[src/rtl/bc_tx_arbiter_pkg.sv]
// bc_pkg: shared constants and FSM state type for the command-buffer transmit arbiter.
package bc_pkg;
    localparam int BC_DATA_W = 16;
    localparam int BC_TRUNC_W = 8;
    typedef enum logic {IDLE, GRANT} bc_state_e;
endpackage

[src/rtl/bc_tx_arbiter_if.sv]
// bc_tx_arbiter_if: requester-side and buffer-side ready/valid signals of the arbiter.
interface bc_tx_arbiter_if import bc_pkg::*; #(
    parameter int NUM_REQ = 4,
    parameter int DATA_W = BC_DATA_W
) ();
    logic [NUM_REQ-1:0] req_valid;
    logic [NUM_REQ*DATA_W-1:0] req_data;
    logic [NUM_REQ-1:0] req_last;
    logic [NUM_REQ-1:0] req_rdy;
    logic out_valid;
    logic [DATA_W-1:0] out_data;
    logic out_rdy;
    modport master (output req_valid, req_data, req_last, out_rdy, input req_rdy, out_valid, out_data);
    modport slave (input req_valid, req_data, req_last, out_rdy, output req_rdy, out_valid, out_data);
endinterface

[src/rtl/bc_tx_arbiter_rr_pick.sv]
// bc_rr_pick: combinational round-robin winner select with an absolute-priority E-stop index.
module bc_rr_pick #(
    parameter int NUM_REQ = 4,
    parameter int ESTOP_IDX = 0,
    localparam int GW = $clog2(NUM_REQ)
) (
    input  logic [NUM_REQ-1:0] req,
    input  logic [GW-1:0]      rr_ptr,
    output logic [GW-1:0]      winner,
    output logic               any_req
);
    logic [GW-1:0] idx;
    // Scan farthest-first so the nearest requester after rr_ptr is the last write.
    always_comb begin
        winner = '0;
        idx = '0;
        for (int k = NUM_REQ; k >= 1; k--) begin
            idx = GW'((int'(rr_ptr) + k) % NUM_REQ);
            winner = req[idx] ? idx : winner;
        end
        winner = req[ESTOP_IDX] ? GW'(ESTOP_IDX) : winner;
    end
    assign any_req = |req;
endmodule

[src/rtl/bc_tx_arbiter.sv]
// bc_tx_arbiter: burst-locked round-robin arbiter with E-stop priority feeding the buffer ctrl_in port.
module bc_tx_arbiter import bc_pkg::*; #(
    parameter int NUM_REQ = 4,
    parameter int DATA_W = BC_DATA_W,
    parameter int MAX_BURST = 8,
    parameter int ESTOP_IDX = 0,
    localparam int GW = $clog2(NUM_REQ)
) (
    input  logic                  clk,
    input  logic                  rst,
    bc_tx_arbiter_if.slave        bus,
    output logic [GW-1:0]         grant_id,
    output logic                  busy,
    output logic [BC_TRUNC_W-1:0] trunc_cnt
);
    bc_state_e state;
    logic [GW-1:0] rr_ptr, winner;
    logic [7:0] beat_cnt;
    logic any_req, xfer, last, at_max;
    logic [DATA_W-1:0] dv [NUM_REQ];

    for (genvar i = 0; i < NUM_REQ; i++) begin : g_dv
        assign dv[i] = bus.req_data[i*DATA_W +: DATA_W];
    end

    bc_rr_pick #(.NUM_REQ(NUM_REQ), .ESTOP_IDX(ESTOP_IDX)) u_pick (
        .req(bus.req_valid), .rr_ptr(rr_ptr), .winner(winner), .any_req(any_req)
    );

    assign bus.out_valid = (state == GRANT) && bus.req_valid[grant_id];
    assign bus.out_data = dv[grant_id];
    assign bus.req_rdy = (state == GRANT) ? NUM_REQ'(bus.out_rdy) << grant_id : '0;
    assign xfer = bus.out_valid && bus.out_rdy;
    assign last = bus.req_last[grant_id];
    assign at_max = beat_cnt == 8'(MAX_BURST - 1);

    // E-stop grants leave rr_ptr alone so fairness among the others is undisturbed.
    always_ff @(posedge clk or negedge rst) begin
        if (!rst) begin
            state <= IDLE;
            busy <= 1'b0;
            grant_id <= '0;
            beat_cnt <= '0;
            rr_ptr <= GW'(NUM_REQ - 1);
            trunc_cnt <= '0;
        end else if (state == IDLE) begin
            if (any_req) begin
                state <= GRANT;
                busy <= 1'b1;
                grant_id <= winner;
                beat_cnt <= '0;
                if (winner != GW'(ESTOP_IDX)) rr_ptr <= winner;
            end
        end else if (xfer) begin
            beat_cnt <= beat_cnt + 8'd1;
            if (last || at_max) begin
                state <= IDLE;
                busy <= 1'b0;
            end
            if (!last && at_max && trunc_cnt != '1) trunc_cnt <= trunc_cnt + 1'b1;
        end
    end
endmodule

[src/flat_wrapper.sv]
// flat-port wrapper written by rule: the top's interface ports become plain ports
module bc_tx_arbiter_flat import bc_pkg::*;
#(
    parameter int NUM_REQ = 4,
    parameter int DATA_W = BC_DATA_W,
    parameter int MAX_BURST = 8,
    parameter int ESTOP_IDX = 0,
    localparam int GW = $clog2(NUM_REQ)
)
  (clk, rst, grant_id, busy, trunc_cnt, bus_req_valid, bus_req_data, bus_req_last, bus_out_rdy, bus_req_rdy, bus_out_valid, bus_out_data);
  bc_tx_arbiter_if #(.NUM_REQ(NUM_REQ), .DATA_W(DATA_W)) bus_i ();
  input  logic clk;
  input  logic rst;
  output logic [GW-1:0] grant_id;
  output logic busy;
  output logic [BC_TRUNC_W-1:0] trunc_cnt;
  input wire logic [$bits(bus_i.req_valid)-1:0] bus_req_valid;
  input wire logic [$bits(bus_i.req_data)-1:0] bus_req_data;
  input wire logic [$bits(bus_i.req_last)-1:0] bus_req_last;
  input wire logic [$bits(bus_i.out_rdy)-1:0] bus_out_rdy;
  output wire logic [$bits(bus_i.req_rdy)-1:0] bus_req_rdy;
  output wire logic [$bits(bus_i.out_valid)-1:0] bus_out_valid;
  output wire logic [$bits(bus_i.out_data)-1:0] bus_out_data;
  assign bus_i.req_valid = bus_req_valid;
  assign bus_i.req_data = bus_req_data;
  assign bus_i.req_last = bus_req_last;
  assign bus_i.out_rdy = bus_out_rdy;
  assign bus_req_rdy = bus_i.req_rdy;
  assign bus_out_valid = bus_i.out_valid;
  assign bus_out_data = bus_i.out_data;
  bc_tx_arbiter #(.NUM_REQ(NUM_REQ), .DATA_W(DATA_W), .MAX_BURST(MAX_BURST), .ESTOP_IDX(ESTOP_IDX)) u_core (.clk(clk), .rst(rst), .bus(bus_i), .grant_id(grant_id), .busy(busy), .trunc_cnt(trunc_cnt));
endmodule
[config.mk]
export PLATFORM = asap7
export DESIGN_NAME = bc_tx_arbiter_flat
export DESIGN_NICKNAME = d
export VERILOG_FILES = /design/src/rtl/bc_tx_arbiter_pkg.sv /design/src/rtl/bc_tx_arbiter_if.sv /design/src/rtl/bc_tx_arbiter_rr_pick.sv /design/src/rtl/bc_tx_arbiter.sv /design/src/flat_wrapper.sv
export SDC_FILE = /design/constraint.sdc
export NUM_CORES = 1
export LEC_CHECK = 0
export BUFFER_PORTS_ARGS = -buffer_cell BUFx2_ASAP7_75t_R
export CORE_AREA = 0.5 0.5 10.5 10.7
export CORNER = BC
export CTS_CLUSTER_SIZE = 8
export DETAILED_ROUTE_END_ITERATION = 10
export DIE_AREA = 0 0 11 11.2
export GPL_TIMING_DRIVEN = 1
export SLEW_MARGIN = 20
export SYNTH_ARGS = -nofsm -noshare
export SYNTH_HDL_FRONTEND = slang
export SYNTH_SLANG_ARGS = --single-unit
[constraint.sdc]
# times in ps, capacitances in fF
create_clock -name clk -period 230 [get_ports clk]
set_clock_uncertainty 10 [all_clocks]
set_input_delay 34.5 -clock clk [delete_from_list [all_inputs] [get_ports clk]]
set_output_delay 34.5 -clock clk [all_outputs]
set_load 2 [all_outputs]
Yosys cells after proc, flatten, opt, wreduce, memory -nomap -nowiden
Cells that the tools add are included.
- logic and storage cells: 71
- bits of input ports: 75
- output and inout port bits: 32
- register bits: 22
- $add $sub $neg: 6
- $lt $le $gt $ge: 6
- shifts and indexed selects: 1
- muxes and demuxes: 32
- equal/unequal tests: 4
- bitwise operators: 2
- reduce and logical (&&, ||, !) cells: 14
- operators by type and width (kind ; count):
    binary-select mux 16 bit (select 2 bit) ; 1
    two-way mux 16 bit ; 2
    two-way mux 8 bit ; 3
    adder 8 x 1 -> 8 bit (second input constant) ; 2
    < comparator 2 x 3 -> 1 bit (second input constant) ; 5
    two-way mux 1 bit ; 14
    binary-select mux 1 bit (select 2 bit) ; 6
    two-way mux 2 bit ; 5
    AND reduction 3 bit ; 3
    equality test 8 x 3 -> 1 bit (second input constant) ; 1
    inequality test 8 bit (second input constant) ; 1
    adder 2 x 1 -> 2 bit (second input constant) ; 2
    adder 2 bit (second input constant) ; 2
    logical AND 1 bit ; 4
    two-way mux 4 bit ; 1
    inequality test 2 bit (second input constant) ; 2
    AND reduction 2 bit ; 2
    nonzero test 2 bit ; 2
    OR reduction 4 bit ; 1
    left shift 1 x 2 -> 4 bit ; 1
    greater-or-equal comparator 3 bit (second input constant) ; 1
    inverter 2 -> 3 bit ; 1
    zero test 1 bit ; 1
    logical OR 1 bit ; 1
    inverter 1 bit ; 1

Depth between registers and ports, before layout
Gate-level depths: netlist of run 1.
- depth in word-level cells: 10
- gate-level depth with buffers: 7
- mapped depth without buffers: 5

Modules after synthesis
Synthesis of run 1 repeated with hierarchy kept, for this count alone.
- cell total of the unflattened synthesis: 253
- area, all modules: 29.597 um^2
- by module, submodules not included (module ; cells an instance ; sequential area each (um^2) ; instances ; area an instance (um^2)):
    bc_tx_arbiter ; 242 ; 8.340 ; 1 ; 28.606
    bc_rr_pick ; 11 ; 0.000 ; 1 ; 0.991

Worst setup path before layout of run 1
Ideal clock, no wire load.
- path type: register to register
- start point: register u_core.state
- end point: register u_core.trunc_cnt[6]
- arrival time: 181.1 ps
- library setup time: 15.4 ps
- path buffers: 1
- period minus slack after synthesis: 206.6 ps
- setup slack: 23.4 ps
- required time: 204.6 ps
- cell stages (with the launch flop): 7
- cell sequence: DFFASRHQNx1 > INVx1 > AND3x1 > AOI22x1 > BUFx6f > OR4x2 > AOI22x1
- cells in the longest elaborated chain, start to end: 3
- ends and longest elaborated chain (item ; line ; RTL):
    start: declaration ; bc_tx_arbiter.sv:16 ; bc_state_e state;
    start signal: assignment ; bc_tx_arbiter.sv:40 ; state <= IDLE;
    start signal: assignment ; bc_tx_arbiter.sv:48 ; state <= GRANT;
    start signal: assignment ; bc_tx_arbiter.sv:57 ; state <= IDLE;
    logical AND 1 bit ; bc_tx_arbiter.sv:30 ; assign bus.out_valid = (state == GRANT) && bus.req_valid[grant_id];
    logical AND 1 bit ; bc_tx_arbiter.sv:33 ; assign xfer = bus.out_valid && bus.out_rdy;
    AND reduction 3 bit (no source line) * ; -- ;
    end signal: assignment ; bc_tx_arbiter.sv:60 ; if (!last && at_max && trunc_cnt != '1) trunc_cnt <= trunc_cnt + 1'b1;
    end: declaration ; bc_tx_arbiter.sv:14 ; output logic [BC_TRUNC_W-1:0] trunc_cnt
Mark *: on every way between the ends. The rest lies on a longest branch, timed or not.
A chain may end at the register's enable or synchronous reset.

Worst setup path in the final report of run 1
- start point: register u_core.grant_id[0]
- end point: output bus_out_data[5]
- cells in the longest elaborated chain, start to end: 4
- ends and longest elaborated chain (item ; line ; RTL):
    start: declaration ; bc_tx_arbiter.sv:12 ; output logic [GW-1:0] grant_id,
    start signal: assignment ; bc_tx_arbiter.sv:50 ; grant_id <= winner;
    inverter 2 -> 3 bit (implied by the code) ; bc_tx_arbiter.sv:31 ; assign bus.out_data = dv[grant_id];
    binary-select mux 16 bit (select 2 bit) ; bc_tx_arbiter.sv:31 ;
    two-way mux 16 bit (implied by the code) (2 in series) ; bc_tx_arbiter.sv:31 ;
    end: declaration ; flat_wrapper.sv:23 ; output wire logic [$bits(bus_i.out_data)-1:0] bus_out_data;
No other way between the ends. The select of a mux whose other input is x is not followed.

==> run summary, run 1 <==
Slew Limit Fails - 0
Final min period - 241 ps
Total Die Area - 123 um2
Core Area - 99.3 um2
TritonCTS buffer count - 3
Vias - 2,747
final hold vios - 0
violated checks - setup timing
ys flop type - DFFASRHQNx1
share of the synthesized area in the top cell type - 0.286
Pleak - 0.0278 uW
RSZ-0062 raised after global routing - true
M2 Routed Length - 293 um
Clk pwr share - 0.051
HP Class - input port to asynchronous set/reset pin
Port Buffers - 106
Reg2Reg Launch Point - u_core.grant_id[0]
most frequent cells in the layout - BUFx2 (93), AO21x1 (37), BUFx3 (34)
WL final - 728 um
area of the multi-input gates - 19.5 um2
worst-case clock buffer depth - 2
nets - 472
clk sinks - 22
Initial DRC Count - 18
CTS clock-pin slew for the worst setup and hold paths - 27 ps
maxcap violations - 0
1st-pass router iterations - 2
outcome - complete, but fails checks
GRT Total Usage - 0.0725
fraction of registers with async set/reset - 1.00
Die Y - 11.2 um
Post-DRT Antenna Nets - 0
largest net degree at the start of global routing - 23
Cell Chain, Critical Path - BUFx6f > BUFx12f > AND2x4 > AO21x1 > OR2x2 > OA21x2 > BUFx3
PnR worst setup slack - -11.2 ps
register share of total power - 0.149
Seq. cell area - 8.34 um2
first-pass GRT wire length - 1190 um
H-tree depth - 1
critical path fanouts, max - 7
Synthesis Warnings - 1
CP arrival - 197 ps
DP Worst Slack - 16.1 ps
initial core utilization - 0.294
internal power - 719 uW
Slew headroom - 0.766
area leader, netlist - DFFASRHQNx1
Psw - 465 uW
final setup fails - 14
hpwl dp - 557 um
worst path required time - 186 ps
GPL Wtd Cong - 0.529
critical path class - flop to output pin
wire per inst - 1.55 um
Mapped Area - 29.2 um2
Clock Root Buffer - BUFx2
Die Wd - 11 um
Area contributors post-synth - DFFASRHQNx1 (29%), AND2x2 (12%), AO21x1 (11%)
pwr/cell area - 27,200 mW/mm2
switch share - 0.393
synthesis-to-finish area growth - 49.1%
M3 Routed Length - 316 um
Worst Max-Slew Pin Slew - 75.0 ps
Fin Hold WS - 5.52 ps
combinational share of power - 0.800
# DRC - 0
Seq cells post-synth - 22
crit path max-delay cell type - DFFASRHQNx1
Worst Setup SP - u_core.grant_id[0]
M4 wire len - 102 um
crit-path max cell delay - 53 ps
FMAX - 4150 MHz
Unique masters post-synth - 28
CP startpoint kind - flop
CP Capture Type - output pin
Tcrit/Tclk final - 1.05
ANT cells - 0
Mapped Cells - 250
mean post-synth cell area - 0.117 um2
post-synthesis sequential area ratio - 0.286
Worst IR Drop VDD - 7990 uV
vias in the first global route - 2,571
commonest non-fill, non-tap cell in the layout - BUFx2
total grt overflow - 0
worst-skew pair later-pin latency - 35 ps
Vias/cell - 5.86
# rows - 37
fillcell total - 515
TritonCTS clock tree - done
ratio of cells with drive above 1 in the final layout - 0.585
I/O Pins - 107
-- final cells by class --
class / count / area share
multi-input cells: 189 / 0.449
inverters: 25 / 0.0261
flip-flops and latches: 22 / 0.192
clock buffers: 3 / 0.00502
well taps: 74 / 0.0496
repair buffers: 134 / 0.257
tie cells: 22 / 0.0221
-- kinds of logic after synthesis --
logic type | after synthesis | synth area share
AO/OA/AOI/OAI | 78 | 0.272
XOR/XNOR | 6 | 0.0359
buffers and inverters | 38 | 0.0744
flip-flops | 22 | 0.286
other | 1 | 0.00150
AND/OR/NAND/NOR | 105 | 0.331
-- path summary, 6_finish.rpt --
check / to / slack, ps / depth (start not counted)
hold / removal: u_core.trunc_cnt[5] / 6 / 2
setup reg to reg: u_core.trunc_cnt[5] / 3 / 9
max in group asynchronous: u_core.rr_ptr[1] / 165 / 2
hold reg to reg: u_core.busy / 29 / 1
setup / recovery: bus_out_data[5] / -11 / 7
min in group clk: u_core.grant_id[0] / 12 / 3
-- power by group through the flow --
stage,sequential (uW),clock [uW],combinational [uW]
CTS,176,62.6,902
floorplan,178,0,587
global route,179,66.3,984
global placement,180,0,790
detailed placement,181,0,792
finish,176,60.5,947
-- state kept, by name, summed over array words and instances (netlist names) --
| register | flops |
|---|---|
| u_core.trunc_cnt | 8 |
| u_core.busy | 1 |
| u_core.beat_cnt | 8 |
| u_core.grant_id | 2 |
| u_core.rr_ptr | 2 |
| u_core.state | 1 |
-- synthesized netlist by cell type, types with 2 or more instances --
cell and number:
AND2x2 41, AO21x1 38, INVx1 24, DFFASRHQNx1 22, OR2x2 20, OA21x2 19, AND3x1 10, BUFx2 9
OAI21x1 8, NAND2x1 7, NOR2x1 6, OA211x2 6, OR4x1 6, XNOR2x1 6, OR3x1 5, OR4x2 4
BUFx3 3, OR5x1 3, AO221x1 2, AOI22x1 2, NOR3x1 2
-- timing repair --
| action | 4_1_cts | 5_1_grt |
|---|---|---|
| hold buffers | 1 | 0 |
| gates resized for setup | 29 | 15 |
| pin swaps | 5 | 15 |
| setup buffers | 7 | 4 |
| setup endpoints to repair | 17 | 17 |
| gates cloned | 2 | 0 |
| endpoints found under the hold margin | 20 | 0 |
-- per-layer routing --
layer | track usage | vias to the layer above | share of wire
M1 | - | 1107 | -
M2 | 0.182 | 1424 | 0.40
M3 | 0.134 | 184 | 0.43
M4 | 0.0212 | 32 | 0.14
M5 | 0.0161 | 0 | 0.023
M6 | 0 | 0 | 0
M7 | 0 | - | 0
-- critical path: cells and delay by family (launching register included) --
kind                   cells  cell delay, ps
flip-flops                 1              53
buffers and inverters      3              51
AND/OR/NAND/NOR            2              30
AO/OA/AOI/OAI              2              27
-- per-stage QoR --
stage	setup TNS, ps	area (um2)	cells	power, uW	util
6_report	-126	43.5	469	1180	0.439
5_1_grt	-242	43.5	469	1230	0.439
4_1_cts	-127	42.5	465	1140	0.428
3_5_place_dp	0	40.5	452	973	0.408
3_3_place_gp	0	40.5	452	970	0.408
2_1_floorplan	0	30.1	271	765	-
(Power assumes the default switching activity.)
==> run 2, diff against run 1 <==
CORE_AREA = 0.5 0.5 9.5 11.9   (was 0.5 0.5 10.5 10.7)
DIE_AREA = 0 0 10 12.4   (was 0 0 11 11.2)
clock period = 240 ps   (was 230 ps; I/O delays follow)
==> run summary, run 2 (synthesis gave the netlist of run 1 again) <==
Core Util, Final - 0.423
Vias - 2,720
Die Wd - 10 um
Tcrit/Tclk final - 1.01
crit path max-delay cell type - DFFASRHQNx1
CTS clock-pin slew for the worst setup and hold paths - 19 ps
WP buf/inv - 3
RSZ-0062 raised after global routing - true
TritonCTS clock tree - done
critical path class - flop to output pin
outcome - complete, but fails checks
final setup fails - 11
Die Y - 12.4 um
ratio of cells with drive above 1 in the final layout - 0.578
worst-case clock buffer depth - 2
hpwl dp - 539 um
nets - 465
Largest regs - u_core.beat_cnt x8, u_core.trunc_cnt x8
Total Die Area - 124 um2
violated checks - setup timing
Post-DRT Antenna Nets - 0
GPL Wtd Cong - 0.510
Port Buffers - 106
worst-skew pair later-pin latency - 40 ps
TritonCTS buffer count - 3
Pleak - 0.0261 uW
Worst IR Drop VDD - 6100 uV
maxcap violations - 0
worst path required time - 194 ps
clk sinks - 22
1st-pass router iterations - 2
HP Class - input port to asynchronous set/reset pin
# rows - 42
Final Cell Area - 42.7 um2
Seq. cell area - 8.34 um2
commonest non-fill, non-tap cell in the layout - BUFx2
crit-path max cell delay - 48 ps
area of the multi-input gates - 18.8 um2
Vias/cell - 5.75
ANT cells - 0
H-tree depth - 1
initial core utilization - 0.289
Core Area - 101 um2
total grt overflow - 0
WL final - 760 um
largest net degree at the start of global routing - 23
first-pass GRT wire length - 1200 um
vias in the first global route - 2,604
# DRC - 0
wire per inst - 1.61 um
pwr/cell area - 26,200 mW/mm2
Worst Max-Slew Pin Slew - 74.9 ps
Slew Limit Fails - 0
Area after DPL - 40.2 um2
Design Power - 1120 uW
CP startpoint kind - flop
FMAX - 4140 MHz
final hold vios - 0
fillcell total - 529
Cell Chain, Critical Path - BUFx6f > BUFx6f > AND2x2 > AO21x1 > OR2x2 > OA21x2 > BUFx2
Final min period - 242 ps
CP Capture Type - output pin
I/O Pins - 107
CP arrival - 196 ps
CP dominant cell by count - BUFx6f
synthesis-to-finish area growth - 46.3%
critical path fanouts, max - 5
Initial DRC Count - 50
most frequent cells in the layout - BUFx2 (91), AND2x2 (38), AO21x1 (37)
Clock Root Buffer - BUFx4
DP Worst Slack - 15.9 ps
GRT Total Usage - 0.0746
Slew headroom - 0.766
PnR worst setup slack - -1.67 ps
crit-path leading delay family - buffers and inverters
==> run 2: power by group <==
group          internal, uW  switching, uW
clock                  48.8           43.8
sequential              139           32.9
combinational           489            364
==> run 2: worst register-to-register path: cells and delay by family, from the launching register on <==
kind,cells,stage delay [ps]
AO/OA/AOI/OAI,4,86
buffers and inverters,3,63
flip-flops,1,48
AND/OR/NAND/NOR,1,17
==> run 2: metal layers <==
layer,vias to the layer above,wire (um),global-route usage
M1,1094,-,-
M2,1433,295,0.177
M3,165,362,0.152
M4,28,89,0.0165
M5,0,11,0.0157
M6,0,0,0
M7,-,0,0
==> run 2: area by class of cell <==
class,count,share of cell area
Multi-Input combinational cell,189,0.441
Timing Repair Buffer,127,0.246
Sequential cell,22,0.195
Tap cell,84,0.0573
Inverter,25,0.0266
Tie cell,22,0.0225
Clock buffer,4,0.0113
==> run 2: timing repair <==
item,4_1_cts,5_1_grt
gates cloned,4,3
resized for setup,23,17
endpoints found under the hold margin,20,0
setup endpoints to repair,16,17
hold buffers,1,0
setup buffers,2,1
==> run 2: worst paths after layout <==
check	startpoint	endpoint	slack, ps	depth (start not counted)
worst max-delay path	u_core.grant_id[0]	bus_out_data[7]	-2	7
worst min-delay path	rst	u_core.trunc_cnt[7]	6	2
worst max register to register	u_core.grant_id[0]	u_core.beat_cnt[2]	13	8
worst min register to register	u_core.busy	u_core.busy	30	1
max in group asynchronous	rst	u_core.rr_ptr[0]	177	2
min in group clk	bus_req_valid[0]	u_core.grant_id[0]	8	3
==> run 2: per-stage QoR <==
step	instances	hold WS, ps	TNS [ps]
floorplan	271	0.208	0
global placement	458	28.1	0
detailed placement	458	28.7	0
CTS	469	6.87	-5.02
global route	473	5.48	-77.0
finish	473	5.67	-6.38
==> run 3, diff against run 2 <==
CORE_AREA = 0.5 0.5 9.5 12   (was 0.5 0.5 9.5 11.9)
DIE_AREA = 0 0 10 12.5   (was 0 0 10 12.4)
SYNTH_HIERARCHICAL = 1   (was unset)
SYNTH_MINIMUM_KEEP_SIZE = 0   (was unset)
==> run summary, run 3 <==
Simple-Gate Fraction of Synth Area - 0.321
GPL Wtd Cong - 0.512
Fin Setup TNS - -0.336 ps
crit-path max cell delay - 45 ps
Worst Setup EP - bus_out_data[8]
RSZ-0062 raised after global routing - true
Mapped Area - 29.6 um2
Die Wd - 10 um
mean post-synth cell area - 0.117 um2
share of the synthesized area in the top cell type - 0.282
top-count cell post-synth - AO21x1
synthesis-to-finish area growth - 43.2%
critical path fanouts, max - 8
CP arrival - 194 ps
CP dominant cell by count - BUFx6f
CP Capture Type - output pin
worst-skew pair later-pin latency - 40 ps
CTS clock-pin slew for the worst setup and hold paths - 19 ps
top post-synthesis cells by count - AO21x1 (40), AND2x2 (38), OA21x2 (25), INVx1 (23), DFFASRHQNx1 (22)
Pleak - 0.0271 uW
critical path class - flop to output pin
pwr/cell area - 26,800 mW/mm2
FMAX - 4160 MHz
Final min period - 240 ps
post-synthesis sequential area ratio - 0.282
Fin Hold WS - 7.94 ps
worst r2r path cells - 7
HP Class - input port to asynchronous set/reset pin
Core Area - 101 um2
# DRC - 0
Cell Chain, Critical Path - BUFx6f > BUFx6f > AND2x2 > AO21x1 > OR2x2 > OA21x2 > BUFx3
end of the worst register-to-register path - u_core/trunc_cnt[3]
Synthesis Warnings - 34
H-tree depth - 1
worst path required time - 194 ps
final hold vios - 0
ANT cells - 0
worst-case clock buffer depth - 2
maxcap violations - 0
Vias/cell - 5.94
Port Buffers - 106
WL final - 763 um
Clock Root Buffer - BUFx4
Mapped Cells - 253
Worst IR Drop VDD - 6340 uV
compound-gate portion of the synthesized area - 0.274
Unique masters post-synth - 36
Seq cells post-synth - 22
most frequent cells in the layout - BUFx2 (91), AO21x1 (39), AND2x2 (33)
Slew headroom - 0.759
CP Depth - 7
final setup fails - 2
wire per inst - 1.62 um
crit-path leading delay family - buffers and inverters
commonest non-fill, non-tap cell in the layout - BUFx2
Post-DRT Antenna Nets - 0
GRT Total Usage - 0.0724
first-pass GRT wire length - 1190 um
largest net degree at the start of global routing - 37
Largest regs - u_core/beat_cnt x8, u_core/trunc_cnt x8
CP startpoint kind - flop
TritonCTS buffer count - 3
outcome - complete, but fails checks
largest family of logic cells by synthesized area - simple AND/OR/NAND/NOR gates
worst reg2reg setup slack - 15 ps
Slew Limit Fails - 0
Vias - 2,800
total grt overflow - 0
Area contributors post-synth - DFFASRHQNx1 (28%), AO21x1 (12%), AND2x2 (11%)
clk sinks - 22
# rows - 42
I/O Pins - 107
Reg2Reg Launch Point - u_core/grant_id[0]
Worst Setup SP - u_core/grant_id[0]
hpwl dp - 573 um
Initial DRC Count - 82
Core Util, Final - 0.419
nets - 463
xor/xnor cell area share of the yosys netlist - 0.0281
ratio of cells with drive above 1 in the final layout - 0.584
vias in the first global route - 2,633
TritonCTS clock tree - done
violated checks - setup timing
Tcrit/Tclk final - 1.00
fraction of registers with async set/reset - 1.00
Die Y - 12.5 um
Total Die Area - 125 um2
Worst Max-Slew Pin Slew - 77.1 ps
area leader, netlist - DFFASRHQNx1
1st-pass router iterations - 4
initial core utilization - 0.293
WP buf/inv - 3
ys flop type - DFFASRHQNx1
PnR worst setup slack - -0.253 ps
crit path max-delay cell type - DFFASRHQNx1
Adder-Cell Fraction of Synth Area - 0.00443
-- run 3: cell types whose count changed in the layout (fill, tap and decap cells not counted), sizes merged, moves of 3 or more --
| cell | change |
|---|---|
| AO21 | +3 |
| AND4 | +6 |
| BUF | -5 |
| AND2 | -3 |
| OA21 | +6 |
| OA211 | -3 |
| AND3 | +3 |
| OAI21 | -3 |
| OR4 | -7 |
-- run 3: final cells by class --
class | instances | area (um2)
Timing Repair Buffer | 123 | 10.2
Clock buffer | 3 | 0.306
Clock inverter | 1 | 0.0729
Tie cell | 22 | 0.962
Tap cell | 84 | 2.45
Multi-Input combinational cell | 191 | 18.9
Sequential cell | 22 | 8.34
Fill cell | 565 | 58.7
Inverter | 25 | 1.15
-- run 3: power by group --
group | internal, uW | switching [uW]
clock network | 32.4 | 44.0
registers | 183 | 46.2
logic | 466 | 363
total | 682 | 453
-- run 3: per-layer routing --
metal / up-vias / part of all wire / track usage / routed length, um
M1: 1100 / - / - / -
M2: 1477 / 0.37 / 0.164 / 285
M3: 191 / 0.49 / 0.152 / 373
M4: 32 / 0.12 / 0.0194 / 88
M5: 0 / 0.020 / 0.0133 / 15
M6: 0 / 0 / 0 / 0
M7: - / 0 / 0 / 0
-- run 3: worst register-to-register path, delay by kind of cell (launching register included) --
kind	cells	stage delay [ps]
AO/OA/AOI/OAI	2	49
XOR/XNOR	1	17
buffers and inverters	2	43
flip-flops	1	45
AND/OR/NAND/NOR	2	48
-- run 3: cells by family (layout without fill, tap and decap cells) --
family	Yosys count	count (layout)
flops	22	22
compound gates	81	81
xor+xnor	5	5
simple gates	104	104
other cells	1	22
buf+inv	39	152
fa+ha+maj	1	1
-- run 3: repair_timing --
item | CTS | global route
gates cloned | 1 | 3
pin swaps | 0 | 10
endpoints found under the hold margin | 20 | 0
setup buffers | 1 | 0
hold buffers | 1 | 0
gates resized for setup | 4 | 31
setup endpoints to repair | 16 | 16
-- run 3: how the worst min path moves through the flow --
stage	startpoint	depth (start not counted)	to	slack [ps]
floorplan	rst	0	u_core/rr_ptr[0]	0.2
global placement	u_core/trunc_cnt[7]	1	u_core/trunc_cnt[7]	30
detailed placement	u_core/trunc_cnt[7]	1	u_core/trunc_cnt[7]	30
CTS	rst	2	u_core/beat_cnt[5]	7
global route	rst	2	u_core/busy	8
finish	rst	2	u_core/beat_cnt[3]	8
-- run 3: stage by stage --
stage | power (uW) | std cells | area, um2 | setup WS, ps
after floorplan | 815 | 274 | 30.5 | 28.7
after global placement | 973 | 461 | 40.3 | 18.4
after detailed placement | 978 | 461 | 40.3 | 16.2
after CTS | 1070 | 468 | 41.1 | -1.22
after global routing | 1180 | 471 | 42.4 | -7.07
final | 1140 | 471 | 42.4 | -0.253
